==> config.mk <==
export PLATFORM = ihp-sg13g2
export DESIGN_NAME = redmule_tile_sequencer_flat
export DESIGN_NICKNAME = d
export VERILOG_FILES = /design/src/rtl/redmule_tile_sequencer_if.sv /design/src/rtl/redmule_tile_sequencer.sv /design/src/flat_wrapper.sv
export SDC_FILE = /design/constraint.sdc
export NUM_CORES = 1
export LEC_CHECK = 0
export ABC_CLOCK_PERIOD_IN_PS = 4600
export BUFFER_PORTS_ARGS = -buffer_cell sg13g2_buf_2
export CELL_PAD_IN_SITES_DETAIL_PLACEMENT = 1
export CELL_PAD_IN_SITES_GLOBAL_PLACEMENT = 2
export CORE_MARGIN = 24
export CORE_UTILIZATION = 38
export DETAILED_ROUTE_END_ITERATION = 8
export PLACE_DENSITY_LB_ADDON = 0.1
export SLEW_MARGIN = 5
export SYNTH_ARGS = -nofsm -noshare
export SYNTH_HDL_FRONTEND = slang
export SYNTH_SLANG_ARGS = --single-unit
==> constraint.sdc <==
create_clock -name clk_i -period 4.6 [get_ports clk_i]
set_input_delay 0 -clock clk_i [delete_from_list [all_inputs] [get_ports clk_i]]
set_output_delay 0 -clock clk_i [all_outputs]
set_load 0.02 [all_outputs]
==> src/rtl/redmule_tile_sequencer_if.sv <==
// Tile descriptor handshake between redmule_tile_sequencer (master) and the
// scheduler/streamer control path (slave).
interface redmule_tile_sequencer_if;
  logic        tile_valid;
  logic        tile_ready;
  logic [15:0] row_idx;
  logic [15:0] wcol_idx;
  logic [15:0] xcol_idx;
  logic [7:0]  row_len;
  logic [7:0]  wcol_len;
  logic [7:0]  xcol_len;
  logic        first;
  logic        last;

  modport master (
    output tile_valid, row_idx, wcol_idx, xcol_idx,
           row_len, wcol_len, xcol_len, first, last,
    input  tile_ready
  );

  modport slave (
    input  tile_valid, row_idx, wcol_idx, xcol_idx,
           row_len, wcol_len, xcol_len, first, last,
    output tile_ready
  );
endinterface

==> src/rtl/redmule_tile_sequencer.sv <==
// Walks the RedMulE tile iteration space (rows > W cols > X cols) and issues one
// descriptor per handshake. REDMULE_TILESEQ_COUNT_EN enables the tile_cnt_o counter.
module redmule_tile_sequencer #(
  parameter int unsigned ARRAY_WIDTH  = 12,
  parameter int unsigned ARRAY_HEIGHT = 4,
  parameter int unsigned PIPE_REGS    = 3
) (
  input  logic                            clk_i,
  input  logic                            rst_ni,
  input  logic                            clear_i,
  input  logic                            start_i,
  input  logic [15:0]                     x_rows_iter_i,
  input  logic [15:0]                     w_cols_iter_i,
  input  logic [15:0]                     x_cols_iter_i,
  input  logic [7:0]                      x_rows_lftovr_i,
  input  logic [7:0]                      w_cols_lftovr_i,
  input  logic [7:0]                      x_cols_lftovr_i,
  redmule_tile_sequencer_if.master        tile,
  output logic                            busy_o,
  output logic                            done_o,
  output logic [31:0]                     tile_cnt_o
);

  localparam logic [7:0] ROW_FULL = 8'(ARRAY_WIDTH);
  localparam logic [7:0] COL_FULL = 8'(ARRAY_HEIGHT * (PIPE_REGS + 1));

  typedef enum logic [1:0] {IDLE, RUN, DONE} state_e;

  state_e      state_q, state_d;
  logic [15:0] rows_iter_q, wcols_iter_q, xcols_iter_q;
  logic [7:0]  rows_lft_q, wcols_lft_q, xcols_lft_q;
  logic [15:0] row_q, wcol_q, xcol_q;

  logic start_acc, cfg_empty, run, handshake;
  logic row_last, wcol_last, xcol_last, final_tile;

  assign run        = (state_q == RUN);
  assign start_acc  = (state_q == IDLE) && start_i && !clear_i;
  assign cfg_empty  = (x_rows_iter_i == '0) || (w_cols_iter_i == '0) || (x_cols_iter_i == '0);
  assign handshake  = run && tile.tile_ready;
  assign row_last   = (row_q  == rows_iter_q  - 16'd1);
  assign wcol_last  = (wcol_q == wcols_iter_q - 16'd1);
  assign xcol_last  = (xcol_q == xcols_iter_q - 16'd1);
  assign final_tile = row_last && wcol_last && xcol_last;

  always_ff @(posedge clk_i or negedge rst_ni) begin
    if (!rst_ni) state_q <= IDLE;
    else         state_q <= state_d;
  end

  always_comb begin
    state_d = state_q;
    unique case (state_q)
      IDLE:    if (start_i) state_d = cfg_empty ? DONE : RUN;
      RUN:     if (handshake && final_tile) state_d = DONE;
      DONE:    state_d = IDLE;
      default: state_d = IDLE;
    endcase
    if (clear_i) state_d = IDLE;
  end

  always_ff @(posedge clk_i or negedge rst_ni) begin
    if (!rst_ni) begin
      rows_iter_q  <= '0;
      wcols_iter_q <= '0;
      xcols_iter_q <= '0;
      rows_lft_q   <= '0;
      wcols_lft_q  <= '0;
      xcols_lft_q  <= '0;
    end else if (clear_i) begin
      rows_iter_q  <= '0;
      wcols_iter_q <= '0;
      xcols_iter_q <= '0;
      rows_lft_q   <= '0;
      wcols_lft_q  <= '0;
      xcols_lft_q  <= '0;
    end else if (start_acc) begin
      rows_iter_q  <= x_rows_iter_i;
      wcols_iter_q <= w_cols_iter_i;
      xcols_iter_q <= x_cols_iter_i;
      rows_lft_q   <= x_rows_lftovr_i;
      wcols_lft_q  <= w_cols_lftovr_i;
      xcols_lft_q  <= x_cols_lftovr_i;
    end
  end

  // The final handshake wraps all three counters, leaving them at zero for the next job.
  always_ff @(posedge clk_i or negedge rst_ni) begin
    if (!rst_ni) begin
      row_q  <= '0;
      wcol_q <= '0;
      xcol_q <= '0;
    end else if (clear_i || start_acc) begin
      row_q  <= '0;
      wcol_q <= '0;
      xcol_q <= '0;
    end else if (handshake) begin
      if (!xcol_last) begin
        xcol_q <= xcol_q + 16'd1;
      end else begin
        xcol_q <= '0;
        if (!wcol_last) begin
          wcol_q <= wcol_q + 16'd1;
        end else begin
          wcol_q <= '0;
          row_q  <= row_last ? '0 : row_q + 16'd1;
        end
      end
    end
  end

  assign tile.tile_valid = run;
  assign tile.row_idx    = row_q;
  assign tile.wcol_idx   = wcol_q;
  assign tile.xcol_idx   = xcol_q;
  assign tile.row_len    = !run ? '0 : (row_last  && rows_lft_q  != '0) ? rows_lft_q  : ROW_FULL;
  assign tile.wcol_len   = !run ? '0 : (wcol_last && wcols_lft_q != '0) ? wcols_lft_q : COL_FULL;
  assign tile.xcol_len   = !run ? '0 : (xcol_last && xcols_lft_q != '0) ? xcols_lft_q : COL_FULL;
  assign tile.first      = run && (xcol_q == '0);
  assign tile.last       = run && xcol_last;
  assign busy_o          = (state_q != IDLE);
  assign done_o          = (state_q == DONE);

`ifdef REDMULE_TILESEQ_COUNT_EN
  logic [31:0] tile_cnt_q;

  always_ff @(posedge clk_i or negedge rst_ni) begin
    if (!rst_ni)                   tile_cnt_q <= '0;
    else if (clear_i || start_acc) tile_cnt_q <= '0;
    else if (handshake)            tile_cnt_q <= tile_cnt_q + 32'd1;
  end

  assign tile_cnt_o = tile_cnt_q;
`else
  assign tile_cnt_o = '0;
`endif

endmodule

==> src/flat_wrapper.sv <==
// flat-port wrapper written by rule: the top's interface ports become plain ports
module redmule_tile_sequencer_flat 
#(
  parameter int unsigned ARRAY_WIDTH  = 12,
  parameter int unsigned ARRAY_HEIGHT = 4,
  parameter int unsigned PIPE_REGS    = 3
)
  (clk_i, rst_ni, clear_i, start_i, x_rows_iter_i, w_cols_iter_i, x_cols_iter_i, x_rows_lftovr_i, w_cols_lftovr_i, x_cols_lftovr_i, busy_o, done_o, tile_cnt_o, tile_tile_valid, tile_row_idx, tile_wcol_idx, tile_xcol_idx, tile_row_len, tile_wcol_len, tile_xcol_len, tile_first, tile_last, tile_tile_ready);
  redmule_tile_sequencer_if tile_i ();
  input  logic clk_i;
  input  logic rst_ni;
  input  logic clear_i;
  input  logic start_i;
  input  logic [15:0] x_rows_iter_i;
  input  logic [15:0] w_cols_iter_i;
  input  logic [15:0] x_cols_iter_i;
  input  logic [7:0] x_rows_lftovr_i;
  input  logic [7:0] w_cols_lftovr_i;
  input  logic [7:0] x_cols_lftovr_i;
  output logic busy_o;
  output logic done_o;
  output logic [31:0] tile_cnt_o;
  output wire logic [$bits(tile_i.tile_valid)-1:0] tile_tile_valid;
  output wire logic [$bits(tile_i.row_idx)-1:0] tile_row_idx;
  output wire logic [$bits(tile_i.wcol_idx)-1:0] tile_wcol_idx;
  output wire logic [$bits(tile_i.xcol_idx)-1:0] tile_xcol_idx;
  output wire logic [$bits(tile_i.row_len)-1:0] tile_row_len;
  output wire logic [$bits(tile_i.wcol_len)-1:0] tile_wcol_len;
  output wire logic [$bits(tile_i.xcol_len)-1:0] tile_xcol_len;
  output wire logic [$bits(tile_i.first)-1:0] tile_first;
  output wire logic [$bits(tile_i.last)-1:0] tile_last;
  input wire logic [$bits(tile_i.tile_ready)-1:0] tile_tile_ready;
  assign tile_tile_valid = tile_i.tile_valid;
  assign tile_row_idx = tile_i.row_idx;
  assign tile_wcol_idx = tile_i.wcol_idx;
  assign tile_xcol_idx = tile_i.xcol_idx;
  assign tile_row_len = tile_i.row_len;
  assign tile_wcol_len = tile_i.wcol_len;
  assign tile_xcol_len = tile_i.xcol_len;
  assign tile_first = tile_i.first;
  assign tile_last = tile_i.last;
  assign tile_i.tile_ready = tile_tile_ready;
  redmule_tile_sequencer #(.ARRAY_WIDTH(ARRAY_WIDTH), .ARRAY_HEIGHT(ARRAY_HEIGHT), .PIPE_REGS(PIPE_REGS)) u_core (.clk_i(clk_i), .rst_ni(rst_ni), .clear_i(clear_i), .start_i(start_i), .x_rows_iter_i(x_rows_iter_i), .w_cols_iter_i(w_cols_iter_i), .x_cols_iter_i(x_cols_iter_i), .x_rows_lftovr_i(x_rows_lftovr_i), .w_cols_lftovr_i(w_cols_lftovr_i), .x_cols_lftovr_i(x_cols_lftovr_i), .tile(tile_i), .busy_o(busy_o), .done_o(done_o), .tile_cnt_o(tile_cnt_o));
endmodule
==> ihp-sg13g2_excerpts/config.mk <==
# From ihp-sg13g2/config.mk (excerpt)
# The design's config.mk overrides what is set with ?=.
export DONT_USE_CELLS += \
sg13g2_lgcp_1 \
sg13g2_sighold \
sg13g2_slgcp_1 \
sg13g2_dfrbp_2
export MIN_ROUTING_LAYER    ?= Metal2
export MAX_ROUTING_LAYER    ?= Metal5
==> ihp-sg13g2_excerpts/tech.lef <==
# From ihp-sg13g2/lef/sg13g2_tech.lef (excerpt)
LAYER Metal2
  TYPE ROUTING ;
  DIRECTION VERTICAL ;
  PITCH 0.48 ;
  WIDTH 0.20 ;
END Metal2
LAYER Metal3
  TYPE ROUTING ;
  DIRECTION HORIZONTAL ;
  PITCH 0.42 ;
  WIDTH 0.20 ;
END Metal3
LAYER Metal4
  TYPE ROUTING ;
  DIRECTION VERTICAL ;
  PITCH 0.48 ;
  WIDTH 0.20 ;
END Metal4
LAYER Metal5
  TYPE ROUTING ;
  DIRECTION HORIZONTAL ;
  PITCH 0.42 ;
  WIDTH 0.20 ;
END Metal5
# From ihp-sg13g2/lef/sg13g2_stdcell.lef (excerpt)
SITE CoreSite
  CLASS CORE ;
  SIZE 0.48 BY 3.78 ;
END CoreSite
==> ihp-sg13g2_excerpts/setRC.tcl <==
# From ihp-sg13g2/setRC.tcl (excerpt)
# kohm/um and pF/um, for estimates until the routed wires are extracted.
set_layer_rc -layer Metal2 -resistance 2.53519E-03 -capacitance 1.69121E-04
set_layer_rc -layer Metal3 -resistance 1.54329E-03 -capacitance 1.82832E-04
set_layer_rc -layer Metal4 -resistance 6.31424E-04 -capacitance 1.66454E-04
set_layer_rc -layer Metal5 -resistance 6.84051E-04 -capacitance 8.57431E-05
set_wire_rc -signal -resistance 2.07259E-03 -capacitance 1.73072E-04
set_wire_rc -clock -resistance 2.48603E-03 -capacitance 1.44812E-04
==> ihp-sg13g2_excerpts/cells.lib <==
/* Parts of the Liberty data used for synthesis and timing (excerpt, values as in the source).
   Cells: for some kinds of gate, the type with the most instances after synthesis of the first run.
   Some cells of the worst setup path after synthesis of the first run are included. Some of that
   path's arcs have their delay table, with only the index points near the path's slews and loads.
   Where several tables fit an arc's edges, the slowest sets its delay; tables that set no delay on
   this path are left out. The other tables are samples, cut to their first index points. Other
   cells, attributes and tables are omitted. */
/* ihp-sg13g2/lib/sg13g2_stdcell_typ_1p20V_25C.lib */
library (sg13g2_stdcell_typ_1p20V_25C) {
  delay_model : table_lookup;
  capacitive_load_unit (1,pf);
  leakage_power_unit : "1pW";
  time_unit : "1ns";
  voltage_unit : "1V";
  nom_temperature : 25;
  nom_voltage : 1.2;
  operating_conditions (sg13g2_stdcell_typ_1p20V_25C) {
    process : 1;
    temperature : 25;
    voltage : 1.2;
  }
  lu_table_template (TIMING_DELAY_7x7ds1) {
    variable_1 : input_net_transition;
    variable_2 : total_output_net_capacitance;
  }
  power_lut_template (passive_POWER_7x1ds1) {
    variable_1 : input_transition_time;
  }
  cell (sg13g2_a21oi_1) {
    area : 9.072;
    cell_leakage_power : 114.477;
    pin (Y) {
      direction : "output";
      function : "!((A1*A2)+B1)";
      max_capacitance : 0.3;
      timing () {
        related_pin : "B1";
        timing_sense : negative_unate;
        timing_type : combinational;
        when : "(A1 * !A2)";
        cell_fall (TIMING_DELAY_7x7ds1) {
          index_1 ("0.0186, 0.0966");
          index_2 ("0.001, 0.0234");
          values ( \
            "0.0222611, 0.0743531", \
            "0.0440485, 0.120523" \
          );
        }
      }
    }
    pin (A1) {
      direction : "input";
      capacitance : 0.00301392;
    }
    pin (A2) {
      direction : "input";
      capacitance : 0.00304949;
    }
    pin (B1) {
      direction : "input";
      capacitance : 0.00287829;
    }
  }
  cell (sg13g2_buf_1) {
    area : 7.2576;
    cell_leakage_power : 110.317;
    pin (X) {
      direction : "output";
      function : "A";
      max_capacitance : 0.3;
    }
    pin (A) {
      direction : "input";
      capacitance : 0.00226339;
    }
  }
  cell (sg13g2_buf_4) {
    area : 14.5152;
    pin (X) {
      direction : "output";
      function : "A";
      max_capacitance : 1.2;
      timing () {
        related_pin : "A";
        timing_sense : positive_unate;
        timing_type : combinational;
        cell_rise (TIMING_DELAY_7x7ds1) {
          index_1 ("0.0186, 0.0966");
          index_2 ("0.001, 0.0936");
          values ( \
            "0.0708627, 0.146472", \
            "0.112562, 0.189354" \
          );
        }
        cell_fall (TIMING_DELAY_7x7ds1) {
          index_1 ("0.0186, 0.0966, 0.174");
          index_2 ("0.001, 0.0936, 0.156");
          values ( \
            "0.0624446, 0.126646, 0.162059", \
            "0.0998451, 0.165055, 0.200625", \
            "0.124525, 0.191821, 0.227359" \
          );
        }
      }
    }
    pin (A) {
      direction : "input";
      capacitance : 0.00370215;
    }
  }
  cell (sg13g2_dfrbpq_1) {
    area : 48.9888;
    cell_leakage_power : 510.516;
    pin (Q) {
      direction : "output";
      function : "IQ";
      max_capacitance : 0.3;
      timing () {
        related_pin : "CLK";
        timing_sense : non_unate;
        timing_type : rising_edge;
        cell_fall (TIMING_DELAY_7x7ds1) {
          index_1 ("0.0186, 0.0966");
          index_2 ("0.001, 0.0234");
          values ( \
            "0.154285, 0.209118", \
            "0.191894, 0.246853" \
          );
        }
      }
    }
    pin (CLK) {
      direction : "input";
      capacitance : 0.00276968;
      internal_power () {
        rise_power (passive_POWER_7x1ds1) {
          index_1 ("0.0186, 0.0966");
          values ( \
            "0.0110468, 0.0106605" \
          );
        }
      }
    }
    pin (D) {
      direction : "input";
      capacitance : 0.00141962;
    }
    pin (RESET_B) {
      direction : "input";
      capacitance : 0.00508666;
    }
    ff (IQ,IQN) {
      clear : "RESET_B'";
      clocked_on : "CLK";
      next_state : "D";
    }
  }
  cell (sg13g2_nand2_1) {
    area : 7.2576;
    cell_leakage_power : 81.2456;
    pin (Y) {
      direction : "output";
      function : "!(A*B)";
      max_capacitance : 0.3;
    }
    pin (A) {
      direction : "input";
      capacitance : 0.00288593;
    }
    pin (B) {
      direction : "input";
      capacitance : 0.00297812;
    }
  }
  cell (sg13g2_nand3b_1) {
    area : 12.7008;
    pin (Y) {
      direction : "output";
      function : "!(!A_N*B*C)";
      max_capacitance : 0.3;
      timing () {
        related_pin : "A_N";
        timing_sense : positive_unate;
        timing_type : combinational;
        cell_fall (TIMING_DELAY_7x7ds1) {
          index_1 ("0.0186, 0.0966, 0.174");
          index_2 ("0.001, 0.0234");
          values ( \
            "0.0761481, 0.214057", \
            "0.107709, 0.245637", \
            "0.127132, 0.265134" \
          );
        }
      }
    }
    pin (A_N) {
      direction : "input";
      capacitance : 0.00222256;
    }
    pin (B) {
      direction : "input";
      capacitance : 0.00297309;
    }
    pin (C) {
      direction : "input";
      capacitance : 0.00298984;
    }
  }
  cell (sg13g2_nor2_1) {
    area : 7.2576;
    cell_leakage_power : 82.9235;
    pin (Y) {
      direction : "output";
      function : "!(A+B)";
      max_capacitance : 0.3;
    }
    pin (A) {
      direction : "input";
      capacitance : 0.00304068;
    }
    pin (B) {
      direction : "input";
      capacitance : 0.00291906;
    }
  }
  cell (sg13g2_nor4_2) {
    area : 21.7728;
    pin (Y) {
      direction : "output";
      function : "!(A+B+C+D)";
      max_capacitance : 0.6;
      timing () {
        related_pin : "C";
        timing_sense : negative_unate;
        timing_type : combinational;
        cell_rise (TIMING_DELAY_7x7ds1) {
          index_1 ("0.0966, 0.174");
          index_2 ("0.001, 0.0468");
          values ( \
            "0.115165, 0.392629", \
            "0.13108, 0.416917" \
          );
        }
      }
    }
    pin (A) {
      direction : "input";
      capacitance : 0.00575888;
    }
    pin (B) {
      direction : "input";
      capacitance : 0.00571716;
    }
    pin (C) {
      direction : "input";
      capacitance : 0.00567206;
    }
    pin (D) {
      direction : "input";
      capacitance : 0.00553397;
    }
  }
  cell (sg13g2_or4_1) {
    area : 14.5152;
    pin (X) {
      direction : "output";
      function : "(A+B+C+D)";
      max_capacitance : 0.3;
      timing () {
        related_pin : "B";
        timing_sense : positive_unate;
        timing_type : combinational;
        cell_fall (TIMING_DELAY_7x7ds1) {
          index_1 ("0.0186, 0.0966");
          index_2 ("0.001, 0.0234");
          values ( \
            "0.181325, 0.268258", \
            "0.207851, 0.294941" \
          );
        }
      }
    }
    pin (A) {
      direction : "input";
      capacitance : 0.00258785;
    }
    pin (B) {
      direction : "input";
      capacitance : 0.00249715;
    }
    pin (C) {
      direction : "input";
      capacitance : 0.00246439;
    }
    pin (D) {
      direction : "input";
      capacitance : 0.00238229;
    }
  }
}
## After elaboration in Yosys (flattened, before gate mapping)

Index checks and enable logic that the tools add are counted.

| storage, ports and cells | value |
|---|---|
| register bits | 122 |
| input bits | 77 |
| output and inout port bits | 109 |
| word-level logic and storage cells | 89 |

| cells by class | value |
|---|---|
| add/sub/neg operators | 6 |
| equal/unequal tests | 7 |
| mux-type cells | 35 |
| reduce and logical (&&, ||, !) cells | 31 |

Operators by type and width:

| kind | count |
|---|---|
| 16-bit two-way mux | 18 |
| 8-bit two-way mux | 12 |
| 16-bit logical NOT | 4 |
| 16-bit by 1-bit adder with 16-bit output (second input constant) | 3 |
| 16-bit equality test | 3 |
| 16-bit by 1-bit subtractor with 16-bit output (second input constant) | 3 |
| 8-bit nonzero test | 3 |
| 1-bit logical AND | 11 |
| 2-bit nonzero test | 5 |
| 2-bit two-way mux | 4 |
| 3-bit != test (second input constant) | 2 |
| 2-bit one-hot mux with 2 select lines | 1 |
| 2-bit AND reduction | 2 |
| 1-bit logical OR | 3 |
| 3-bit AND reduction | 1 |
| 2-bit by 1-bit equality test with 1-bit output (second input constant) | 1 |
| 2-bit equality test (second input constant) | 1 |
| 2-bit logical NOT | 1 |
| 1-bit logical NOT | 1 |

## Logic depth before layout (Yosys ltp)

Gate-level depths: netlist of the first run.

| depth | value |
|---|---|
| depth in word-level cells | 8 |
| depth in mapped cells | 12 |
| gate-level depth less buffers | 9 |

## Least setup slack after synthesis of the first run

OpenSTA, ideal clock, no wires.

| path | value |
|---|---|
| path kind | reg-to-reg |
| from | register u_core.wcols_iter_q[1] |
| to | register u_core.row_q[14], in the netlist u_core.tile.row_idx[14] |
| setup time | 0.125 ns |
| data arrival time | 1.730 ns |
| required time | 4.475 ns |
| slack | 2.745 ns |
| stages on the path, launching flop included | 13 |
| buffers on the path | 4 |
| period minus slack after synthesis | 1.855 ns |
| cell sequence | dfrbpq_1 > or4_1 > buf_4 > or4_1 > buf_2 > nand3b_1 > a221oi_1 > nand3_1 > nor4_2 > nand2b_1 > buf_4 > buf_8 > a21oi_1 |

| between the ends | value |
|---|---|
| longest elaborated chain between the ends | 4 |

RTL lines:

| what | line | text |
|---|---|---|
| start: declaration | redmule_tile_sequencer.sv:30 | `logic [15:0] rows_iter_q, wcols_iter_q, xcols_iter_q;` |
| start signal: assignment | redmule_tile_sequencer.sv:79 | `wcols_iter_q <= w_cols_iter_i;` |
| 16-bit by 1-bit subtractor with 16-bit output | redmule_tile_sequencer.sv:42 | `assign wcol_last = (wcol_q == wcols_iter_q - 16'd1);` |
| 16-bit equality test | redmule_tile_sequencer.sv:42 |  |
| 2-bit nonzero test (no source line) | n/a |  |
| 3-bit AND reduction (no source line) | n/a |  |
| end signal: assignment | redmule_tile_sequencer.sv:106 | `row_q <= row_last ? '0 : row_q + 16'd1;` |
| end: declaration | redmule_tile_sequencer.sv:32 | `logic [15:0] row_q, wcol_q, xcol_q;` |

No other way between the ends.
A chain may end at the register's enable or synchronous reset.

## Worst setup path after layout of the first run

| path | value |
|---|---|
| from | register u_core.wcols_iter_q[1] |
| to | output tile_wcol_len[0] |

| between the ends | value |
|---|---|
| longest elaborated chain between the ends | 5 |

RTL lines:

| what | line | text |
|---|---|---|
| 16-bit by 1-bit subtractor with 16-bit output | redmule_tile_sequencer.sv:42 |  |
| 16-bit equality test | redmule_tile_sequencer.sv:42 |  |
| 1-bit logical AND | redmule_tile_sequencer.sv:117 | `assign tile.wcol_len = !run ? '0 : (wcol_last && wcols_lft_q != '0) ? wcols_lft_q : COL_FULL;` |
| 8-bit two-way mux (2 in series) | redmule_tile_sequencer.sv:117 |  |
| end: declaration | flat_wrapper.sv:28 | `output wire logic [$bits(tile_i.wcol_len)-1:0] tile_wcol_len;` |

No other way between the ends.

## Cells and area after synthesis of the first run, for the excerpt's cell types

Cells by type:

| cell | count | area (um^2) |
|---|---|---|
| nand2_1 | 173 | 1,255.6 |
| dfrbpq_1 | 122 | 5,976.6 |
| a21oi_1 | 114 | 1,034.2 |
| buf_1 | 94 | 682.2 |
| nor2_1 | 48 | 348.4 |
| nand3b_1 | 17 | 215.9 |
| buf_4 | 9 | 130.6 |
| or4_1 | 9 | 130.6 |
| nor4_2 | 2 | 43.5 |
| other types (24) | 398 | 4,358.0 |
| all cells | 986 | 14,175.7 |

## Worst setup path after synthesis of the first run, arc by arc

OpenSTA, ideal clock, no wires.

| start of the path | value |
|---|---|
| path kind | reg-to-reg |
| clock arrival at the launching flip-flop | 0.0000 ns |

Arc by arc:

| cell | timing arc | edge in and out | input slew (ns) | load (pF) | arc delay (ns) | output arrival (ns) |
|---|---|---|---|---|---|---|
| dfrbpq_1 | CLK -> Q | rise -> fall | 0.0000 | 0.0160 | 0.1820 | 0.1820 |
| or4_1 | B -> X | fall -> fall | 0.0574 | 0.0036 | 0.2044 | 0.3864 |
| buf_4 | A -> X | fall -> fall | 0.0439 | 0.0303 | 0.0950 | 0.4814 |
| or4_1 | B -> X | fall -> fall | 0.0384 | 0.0026 | 0.1942 | 0.6755 |
| buf_2 | A -> X | fall -> fall | 0.0408 | 0.0155 | 0.0909 | 0.7665 |
| nand3b_1 | A_N -> Y | fall -> fall | 0.0373 | 0.0060 | 0.1147 | 0.8812 |
| a221oi_1 | A1 -> Y | fall -> rise | 0.0784 | 0.0082 | 0.1936 | 1.0748 |
| nand3_1 | C -> Y | rise -> fall | 0.1713 | 0.0146 | 0.1907 | 1.2655 |
| nor4_2 | C -> Y | fall -> rise | 0.1507 | 0.0058 | 0.1560 | 1.4214 |
| nand2b_1 | A_N -> Y | rise -> rise | 0.1320 | 0.0039 | 0.1035 | 1.5250 |
| buf_4 | A -> X | rise -> rise | 0.0399 | 0.0234 | 0.1007 | 1.6256 |
| buf_8 | A -> X | rise -> rise | 0.0412 | 0.0297 | 0.0781 | 1.7038 |
| a21oi_1 | B1 -> Y | rise -> fall | 0.0292 | 0.0014 | 0.0263 | 1.7301 |

| at the end point | value |
|---|---|
| data arrival time | 1.7301 ns |
| required time | 4.4747 ns |
| slack | 2.7447 ns |

==> results of run 1 <==
area by class of cell:
cell class	instances	area (sq um)	area share, %
multi-input combinational	723	7130	38.9
sequential	122	5980	32.6
timing repair buffer	310	3310	18.0
clock buffer	49	1500	8.21
tie	32	232	1.27
inverter	27	147	0.802
clock inverter	6	32.7	0.178
power groups by stage:
stage	Combinational (mW)	Sequential, mW	Clock [mW]
after global placement	0.271	1.52	0
after CTS	0.319	1.51	1.47
after global routing	0.356	1.51	1.54
after floorplan	0.195	1.51	0
after detailed placement	0.272	1.52	0
final	0.322	1.51	1.46
synthesized netlist by cell type (2+ instances only):
cell type	n
nor2b_1	21
o21ai_1	36
nand4_1	20
buf_1	94
or2_1	11
and3_1	7
and2_1	33
or3_1	18
buf_4	9
and4_1	11
buf_2	9
a221oi_1	5
dfrbpq_1	122
a22oi_1	5
nor3_2	2
nand3_1	32
nand2b_1	15
nor2_1	48
inv_1	27
nor4_1	32
xnor2_1	35
a21oi_1	114
mux2_1	20
xor2_1	26
a21o_1	5
nor3_1	25
nor4_2	2
nand2_1	173
nand3b_1	17
or4_1	9
per-stage QoR:
stage / instance area (sq um) / utilization, %
finish: 18300 / 50.3
global route: 18300 / 50.3
CTS: 18300 / 50.2
detailed placement: 15400 / 42.2
global placement: 15400 / 42.2
floorplan: 14400 / -
tightest hold or removal path, stage by stage:
cell and delay, ns:
dlygate4sd3_1 0.36, buf_2 0.07, nand2_1 0.03, a21oi_1 0.05
timing repair:
item,4_1_cts,5_1_grt
hold buffers,85,1
setup endpoints to repair,0,0
hold endpoints to repair,75,1
flip-flops by register name (all words and copies together) (netlist names):
| name | cells |
|---|---|
| u_core.rows_iter_q | 16 |
| u_core.rows_lft_q | 8 |
| u_core.state_q | 2 |
| u_core.tile.row_idx | 16 |
| u_core.tile.wcol_idx | 16 |
| u_core.tile.xcol_idx | 16 |
| u_core.wcols_iter_q | 16 |
| u_core.wcols_lft_q | 8 |
| u_core.xcols_iter_q | 16 |
| u_core.xcols_lft_q | 8 |
worst min path at each step:
stage          cells past startpoint          startpoint  slack [ns]                endpoint
2_1_floorplan                      0              rst_ni         0.1   u_core.rows_iter_q[0]
3_3_place_gp                       3  x_cols_lftovr_i[1]        0.17   u_core.xcols_lft_q[1]
3_5_place_dp                       3  x_cols_lftovr_i[4]        0.18   u_core.xcols_lft_q[4]
4_1_cts                            3             clear_i      0.0006  u_core.xcols_iter_q[5]
5_1_grt                            4  x_rows_lftovr_i[1]        0.13    u_core.rows_lft_q[1]
6_report                           4  w_cols_lftovr_i[0]        0.17   u_core.wcols_lft_q[0]
layer usage:
metal	up-vias	GRT usage, %
Metal5	-	0
Metal4	0	0
Metal3	54	14.0
Metal2	3598	22.7
Metal1	3963	-
logic make-up (layout without fill, tap and decap cells):
logic type / Yosys count / count (layout) / synth area share [%]
buffers and inverters: 140 / 392 / 7.51
AO/OA/AOI/OAI: 166 / 166 / 11.0
flip-flops: 122 / 122 / 42.2
other: 1 / 32 / 0.0512
AND/OR/NAND/NOR: 476 / 476 / 30.4
XOR/XNOR: 61 / 61 / 6.25
multiplexers: 20 / 20 / 2.56
==> results_dict.tcl, run 1 <==
set metrics [dict create \
    synth_top_area_share_pct 42.2 \
    worstReg2RegStart "u_core.xcols_iter_q[1]" \
    cts_buffers 49 \
    synthCells 986 \
    yosys.area.top_type "dfrbpq_1" \
    power_frac_comb_pct 9.8 \
    post_drt_via_cell_ratio 6.00 \
    crit_path_start "u_core.wcols_iter_q[1]" \
    switchingPower_mw 0.629 \
    worstPathArrival_ns 2.52 \
    hold_viol_final 0 \
    layout.cells.non_filler 1269 \
    overflow 0 \
    powerDensity_nw_per_um2 180 \
    cts.clk_slew.worst_paths_ns 0.02 \
    setup_violations 0 \
    dp.cells 1128 \
    fanout_violations 1 \
    slew_violations 0 \
    wl_metal4_um 268 \
    post_route_cells_drive_above_1_share_pct 16.3 \
    regToRegSetupSlack_ns 2.11 \
    rsz0062_at_grt "no" \
    grt_pass1_vias 8289 \
    clock_skew_ns 0.0174 \
    worst-r2r-cell-count 9 \
    failed_checks "max-fanout violations" \
    post-route-min-period_ns 2.52 \
    path_cells "or4_1 -> or4_1 -> nand3b_1 -> a21oi_1 -> and4_1 -> nand3_1 -> nor3_1 -> and2_1 -> buf_2" \
    drt_pass1_iterations 4 \
    ys_top_cells_by_area "dfrbpq_1 (42%), nand2_1 (8.9%), a21oi_1 (7.3%)" \
    routed.top_layer "Metal4" \
    initial_core_util_pct 38.9 \
    cts.sinks 122 \
    metal2Wirelength_um 21700 \
    nets 1342 \
    min_path_type "input pin to register" \
    nWellTaps 0 \
    status "finished, violations left" \
    io_pins 186 \
    area_growth_syn_to_layout_pct 29.3 \
    dr_wl_metal3_um 17000 \
    clk_latency_ns 0.38 \
    peakVddDrop_uv 6690 \
    pwr-share-seq_pct 45.8 \
    synth_warnings 1 \
    maxCapViolations 0 \
    synth_flop_cell "dfrbpq_1" \
    critPathRequiredTime_ns 4.60 \
    cts_buffer_depth 3 \
    switching_share_pct 19.1 \
    die_w_um 241 \
    dp_slack_ns 2.08 \
    cp_max_fo 7 \
    slowest_delay_ns 0.46 \
    root_buffer "buf_8" \
    tritoncts "built" \
    worstReg2RegEnd "u_core.tile.wcol_idx[14]" \
    htree_levels 5 \
    rows 50 \
    clock.fmax_mhz 397 \
    vias 7615 \
    grt_max_degree 17 \
    drt_iter0_markers 392 \
    core-area_sq_um 36500 \
    worst-path-stages 9 \
    ys_types 33 \
    cellLeakagePower_nw 1140 \
    drc 0 \
    place.gp.congestion 0.556 \
    die_h_um 241 \
    n_antenna_cell 0 \
    ant_nets 0 \
    numPortBuffers 153 \
    p_total_mw 3.30 \
    postCtsSetupBuffers 0 \
    tns_ns 0 \
    worstSetupEndpoint "tile_wcol_len[0]" \
    critPathTopFamily "simple AND/OR/NAND/NOR gates" \
    period_share_pct 54.7 \
    p_int_mw 2.67 \
    crit_path_frequent_cell "or4_1" \
    cts_resized 0 \
    path_class "register to output pin" \
    worst_slew_pin_slew_ns 0.512 \
    synth_area_sq_um 14200 \
    ys_seq_area_share_pct 42.2 \
    grt_pass1_wl_um 59700 \
    grt_antenna_before_repair 0 \
    max-slew-margin-rel_pct 79.6 \
    grtUsageTotal_pct 8.95 \
    synth.avg_cell_area_sq_um 14.4 \
    holdWs_ns 0.175 \
    dpl.hpwl_um 30100 \
    clockPowerShare_pct 44.4 \
    fillCellCount 2503 \
    path_buf_inv 1 \
    synth-seq-cells 122 \
    die_area_sq_um 58200 \
    final_common_cell "nand2_1" \
    wl_um 39000 \
    end_kind "output pin" \
    startpoint_type "register" \
    fin_ws_ns 2.08 \
    crit_path_top_delay_cell "nor3_1" \
    final_cell_mix "nand2_1 (173), buf_2 (153), dfrbpq_1 (122), a21oi_1 (114), dlygate4sd3_1 (86)" \
    wl_per_cell_um 30.8 \
]
Power figures use the tool's default switching activity.
==> run 2, diff against run 1 <==
ABC_AREA = 1   (was not set)
ABC_CLOCK_PERIOD_IN_PS = 2260   (was 4600)
CORE_UTILIZATION = 31   (was 38)
clock period = 2.26 ns   (was 4.6 ns; I/O delays follow)
==> run 2 against run 1 <==
The flow finishes with violations (max-fanout violations, negative setup slack). Sequential share of layout area down 2.4 points. Register-to-register slack worse by 2.1 ns. Utilization down 3.6 points. Power rose to 2.7 times the previous value. Sequential power up 130%. Flip-flop and latch count unchanged. Synthesized cell count down 0.61%. Largest power group unchanged.
==> results_dict.tcl, run 2 <==
set metrics [dict create \
    hold_viol_final 0 \
    rows 54 \
    clk_latency_ns 0.37 \
    failed_checks "max-fanout violations, negative setup slack" \
    synth_top_cells_by_count "nand2_1 (147), inv_1 (126), dfrbpq_1 (122), nand3_1 (106), nor2_1 (88)" \
    muxShareOfSynthArea_pct 0 \
    n_antenna_cell 0 \
    synthCells 980 \
    grtUsageTotal_pct 7.89 \
    place.gp.congestion 0.531 \
    synth_flop_cell "dfrbpq_1" \
    powerDensity_nw_per_um2 456 \
    power_frac_comb_pct 28.4 \
    drt_pass1_iterations 4 \
    holdWs_ns 0.181 \
    fin_ws_ns -0.157 \
    maxCapViolations 0 \
    switching_share_pct 27.1 \
    grt_pass1_wl_um 59000 \
    setup_violations 13 \
    tritoncts "built" \
    core-area_sq_um 42500 \
    final_cell_mix "buf_2 (169), inv_1 (125), nand2_1 (118), buf_1 (114), dfrbpq_1 (114)" \
    drc 0 \
    synth_comb_area_leader "simple AND/OR/NAND/NOR gates" \
    final_common_cell "buf_2" \
    synth_compound_area_share_pct 9.14 \
    pwr-share-seq_pct 38.8 \
    max-slew-margin-rel_pct 85.6 \
    clockPowerShare_pct 32.8 \
    regToRegSetupSlack_ns -0.02 \
    layout.cells.non_filler 1397 \
    clock.fmax_mhz 414 \
    grt_pass1_vias 8299 \
    min_path_type "input pin to register" \
    yosysMostFrequentCell "nand2_1" \
    dpl.hpwl_um 30500 \
    synth-simple-area-share_pct 29.5 \
    p_total_mw 9.05 \
    ant_nets 0 \
    dp.cells 1190 \
    cts.clk_slew.worst_paths_ns 0.02 \
    post-route-min-period_ns 2.42 \
    startpoint_type "register" \
    status "finished, violations left" \
    slew_violations 0 \
    clock_skew_ns 0.00509 \
    cts_buffer_depth 3 \
    wl_um 39500 \
    synth_warnings 1 \
    drt_iter0_markers 286 \
    post_route_cells_drive_above_1_share_pct 31.1 \
    wl_per_cell_um 28.3 \
    numPortBuffers 153 \
    cellLeakagePower_nw 1440 \
    path_class "register to output pin" \
    worstPathArrival_ns 2.42 \
    peakVddDrop_uv 10600 \
    p_int_mw 6.59 \
    synth_area_sq_um 13500 \
    io_pins 186 \
    cp_max_fo 7 \
    fanout_violations 1 \
    rsz0062_at_grt "yes" \
    area_growth_syn_to_layout_pct 47.4 \
    ys_types 29 \
    ys_top_cells_by_area "dfrbpq_1 (44%), nand2_1 (7.9%), nand3_1 (7.1%)" \
    grt_antenna_before_repair 0 \
    dr_wl_metal3_um 16900 \
    die_area_sq_um 65700 \
    regArea_sq_um 5990 \
    wl_metal4_um 419 \
    nets 1470 \
    worst_slew_pin_slew_ns 0.362 \
    synth-seq-cells 122 \
    grt_max_degree 17 \
    cts_buffers 49 \
    period_share_pct 107 \
    fillCellCount 3018 \
    die_w_um 256 \
    die_h_um 256 \
    synthXorXnorAreaFrac_pct 6.79 \
    htree_levels 5 \
    cts.sinks 122 \
    yosys.area.top_type "dfrbpq_1" \
    initial_core_util_pct 31.7 \
    multi_input_area_sq_um 6690 \
    synth.avg_cell_area_sq_um 13.7 \
    end_kind "output pin" \
    critPathRequiredTime_ns 2.26 \
    vias 7505 \
    switchingPower_mw 2.45 \
    overflow 0 \
    metal2Wirelength_um 22100 \
    ys_seq_area_share_pct 44.4 \
    post_drt_via_cell_ratio 5.37 \
    synth_top_area_share_pct 44.4 \
    nWellTaps 0 \
    root_buffer "buf_8" \
]
## run 2: cell count changes after synthesis, moves of 19 or more
cell | before | now
o21ai_1 | 36 | 85
nand3_1 | 32 | 106
a21oi_1 | 114 | 41
nor2_2 | 0 | 19
buf_1 | 94 | 59
mux2_1 | 20 | 0
and2_1 | 33 | 3
nor2_1 | 48 | 88
xnor2_1 | 35 | 57
nand2_1 | 173 | 147
inv_1 | 27 | 126
xor2_1 | 26 | 6
## run 2: through the flow
stage,cell area [sq um],util (%),TNS [ns],worst slack (ns)
6_report,19800,46.7,-1.21,-0.157
5_1_grt,19800,46.7,-15.23,-0.415
3_3_place_gp,15200,35.7,-0.0252,-0.00980
3_5_place_dp,15200,35.7,-0.551,-0.0442
4_1_cts,18700,44.1,-2.55,-0.167
2_1_floorplan,13700,-,0,0.353
## run 2: metal layers
metal	part of all wire, %	global-route usage [%]	vias to the layer above
Metal5	0	0	-
Metal4	1.1	0.159	0
Metal2	56	19.7	3398
Metal1	-	-	4057
Metal3	43	12.5	50
## run 2: kinds of logic after synthesis
| family | Yosys count |
|---|---|
| AND/OR/NAND/NOR | 464 |
| buffers and inverters | 198 |
| AO/OA/AOI/OAI | 132 |
| flip-flops | 122 |
| XOR/XNOR | 63 |
| other | 1 |
## run 2: worst paths after layout
check	from	depth (start not counted)	to
worst max-delay path	u_core.rows_iter_q[1]	18	tile_row_len[3]
worst min-delay path	x_rows_iter_i[1]	4	u_core.rows_iter_q[1]
worst max register to register	u_core.xcols_iter_q[0]	25	u_core.tile.row_idx[13]
worst min register to register	u_core.tile.wcol_idx[9]	2	u_core.tile.wcol_idx[9]
max in group asynchronous	rst_ni	5	u_core.tile.wcol_idx[12]
min in group asynchronous	rst_ni	2	u_core.xcols_lft_q[2]
## run 2: layout make-up
class                      instances  share of cell area [%]
clock buffer                      49                    7.58
clock inverter                     6                   0.165
inverter                         128                    3.77
multi-input combinational        659                    33.7
sequential                       122                    30.2
tie                               32                    1.17
timing repair buffer             401                    23.4
## run 2: timing repair
item / CTS / global route
endpoints found under the hold margin: 77 / 0
setup buffers: 51 / 44
gates resized for setup: 54 / 148
setup endpoints to repair: 52 / 73
hold buffers: 84 / 0
pin swaps: 32 / 66
## run 2: power by group through the flow
stage,logic [mW],clock network (mW),registers [mW]
detailed placement,1.99,0,3.53
global route,2.85,3.13,3.55
finish,2.57,2.97,3.51
global placement,1.97,0,3.52
CTS,2.27,3.01,3.50
floorplan,1.35,0,3.54
## run 2: critical path, stage by stage, from the launching register on
cell      delay, ns
dfrbpq_2       0.19
nor3_2         0.12
nand3_1        0.13
nor2_2         0.09
nand2_2        0.06
nor2_2         0.10
nand4_1        0.15
nor2_2         0.15
xnor2_1        0.13
xnor2_1        0.16
nand3_1        0.13
nor2_2         0.09
buf_1          0.08
o21ai_1        0.05
buf_4          0.11
buf_2          0.09
nor2_2         0.04
nor2_1         0.04
buf_2          0.12
==> run 3, diff against run 2 <==
BUFFER_PORTS_ARGS = -buffer_cell sg13g2_buf_4   (was -buffer_cell sg13g2_buf_2)
==> run 3 against run 2 <==
The flow still finishes with violations (max-fanout violations, negative setup slack). Die area unchanged. Global-route usage decreased by 0.072 points. Power fell by 0.54%. Register-to-register slack hardly changed. Clock power about the same.
==> results_dict.tcl, run 3 (same netlist as run 2, synthesis figures left out) <==
set metrics [dict create \
    status "finished, violations left" \
    failed_checks "max-fanout violations, negative setup slack" \
    initial_core_util_pct 31.7 \
    end_kind "output pin" \
    numPortBuffers 153 \
    peakVddDrop_uv 11600 \
    place.gp.congestion 0.527 \
    worstPathArrival_ns 2.38 \
    setup_violations 32 \
    worst-path-stages 20 \
    overflow 0 \
    fillCellCount 2963 \
    io_pins 186 \
    clockPowerShare_pct 33.1 \
    nets 1460 \
    wl_per_cell_um 28.0 \
    max-slew-margin-rel_pct 85.3 \
    cp_max_fo 5 \
    switchingPower_mw 2.43 \
    drc 0 \
    hold_viol_final 0 \
    grt_pass1_wl_um 58400 \
    grt_antenna_before_repair 0 \
    dp_slack_ns -0.00441 \
    htree_levels 5 \
    die_area_sq_um 65700 \
    clk_latency_ns 0.37 \
    powerDensity_nw_per_um2 447 \
    post_route_cells_drive_above_1_share_pct 28.1 \
    cts_buffer_depth 3 \
    grtUsageTotal_pct 7.81 \
    critPathTopFamily "simple AND/OR/NAND/NOR gates" \
    startpoint_type "register" \
    crit_path_frequent_cell "nand2_2" \
    switching_share_pct 27.0 \
    drt_iter0_markers 252 \
    critPathRequiredTime_ns 2.26 \
    worst-r2r-cell-count 21 \
    cts_buffers 49 \
    p_int_mw 6.57 \
    fin_util_pct 47.3 \
    n_antenna_cell 0 \
    fanout_violations 1 \
    cellLeakagePower_nw 1440 \
    grt_pass1_vias 8210 \
    period_share_pct 105 \
    p_total_mw 9.00 \
    core-area_sq_um 42500 \
    path_cells "nor3_2 -> nand3_1 -> nor2_2 -> nand2_2 -> nor2_2 -> nand3_1 -> nor3_2 -> nand3_1 -> buf_2 -> nand2_2 -> nand2_2 -> nand2_2 -> nand3_1 -> nor2_2 -> nand2_2 -> buf_2 -> buf_1 -> inv_2 -> a21oi_2 -> buf_8" \
    final_cell_mix "buf_4 (143), nand2_1 (130), inv_1 (127), buf_1 (119), dfrbpq_1 (115)" \
    root_buffer "buf_8" \
    min_path_type "input pin to async pin" \
    maxCapViolations 0 \
    die_h_um 256 \
    post-route-min-period_ns 2.38 \
    path_buf_inv 5 \
    area_growth_syn_to_layout_pct 49.4 \
    vias 7458 \
    cts.clk_slew.worst_paths_ns 0.02 \
    drt_pass1_iterations 5 \
    dr_wl_metal3_um 17100 \
    clock_skew_ns 0.00620 \
    rows 54 \
    crit_path_top_delay_cell "dfrbpq_2" \
    dpl.hpwl_um 30500 \
    die_w_um 256 \
    metal2Wirelength_um 21600 \
    power_frac_comb_pct 28.0 \
    layout.cells.non_filler 1387 \
    wl_metal4_um 129 \
    pwr-share-seq_pct 38.9 \
    worst_slew_pin_slew_ns 0.368 \
    final_common_cell "buf_4" \
    cts.sinks 122 \
    rsz0062_at_grt "yes" \
    tritoncts "built" \
    path_class "register to output pin" \
    dp.cells 1204 \
    slowest_delay_ns 0.18 \
    wl_um 38800 \
    slew_violations 0 \
    fin_ws_ns -0.122 \
    post_drt_via_cell_ratio 5.38 \
    ant_nets 0 \
    grt_max_degree 17 \
    clock.fmax_mhz 420 \
    nWellTaps 0 \
]
==> run 3: cell count changes in the layout (fill, tap and decap cells not counted), sizes merged <==
cell and delta:
dlygate4sd3 -5, buf -5
==> run 3: path summary, 6_finish.rpt <==
kind                                        start                endpoint  slack (ns)
min reg2reg                 u_core.xcols_lft_q[4]   u_core.xcols_lft_q[4]        0.31
max reg2reg                u_core.wcols_iter_q[0]  u_core.tile.row_idx[3]       -0.02
max in group asynchronous                  rst_ni  u_core.wcols_iter_q[7]        1.63
min in group clk_i               x_cols_iter_i[9]  u_core.xcols_iter_q[9]        0.18
max                        u_core.wcols_iter_q[0]        tile_wcol_len[4]       -0.12
min                                        rst_ni  u_core.tile.row_idx[0]        0.04
==> run 3: cell type report <==
cell class                 count  area [sq um]  area share, %
inverter                     128           724           3.60
clock inverter                 6          32.7          0.162
multi-input combinational    659          6520           32.4
tie                           32           232           1.15
sequential                   122          5990           29.8
clock buffer                  49          1500           7.48
timing repair buffer         391          5110           25.4
==> run 3: stage by stage <==
stage	area, sq um	hold slack (ns)	TNS (ns)
global placement	16100	0.173	0
detailed placement	16100	0.177	-0.0103
floorplan	13700	0.0970	0
CTS	19600	0.0301	-2.66
global route	20100	0.0221	-15.19
finish	20100	0.0380	-1.17
==> run 3: routing by layer <==
| layer | part of all wire (%) | vias to the layer above | track usage, % |
|---|---|---|---|
| Metal1 | - | 4047 | - |
| Metal2 | 56 | 3377 | 19.5 |
| Metal3 | 44 | 34 | 12.5 |
| Metal4 | 0.33 | 0 | 0 |
| Metal5 | 0 | - | 0 |
==> run 3: worst reg2reg max path: cells and delay by family, from the launching register on <==
family	cells	stage delay [ns]
compound gates	1	0.06
buf+inv	4	0.44
flops	1	0.18
simple gates	16	1.46
==> run 3: what timing repair did <==
| action | CTS | global route |
|---|---|---|
| gates resized for setup | 77 | 75 |
| setup buffers | 40 | 16 |
| endpoints found under the hold margin | 76 | 0 |
| pin swaps | 28 | 44 |
| endpoints found under the setup margin | 29 | 73 |
| hold buffers | 79 | 0 |
==> run 3: power groups by stage <==
stage	combinational, mW	clock (mW)	sequential, mW
6_report	2.52	2.98	3.50
3_3_place_gp	2.12	0	3.52
4_1_cts	2.40	3.02	3.50
5_1_grt	2.80	3.14	3.53
2_1_floorplan	1.35	0	3.54
3_5_place_dp	2.13	0	3.52
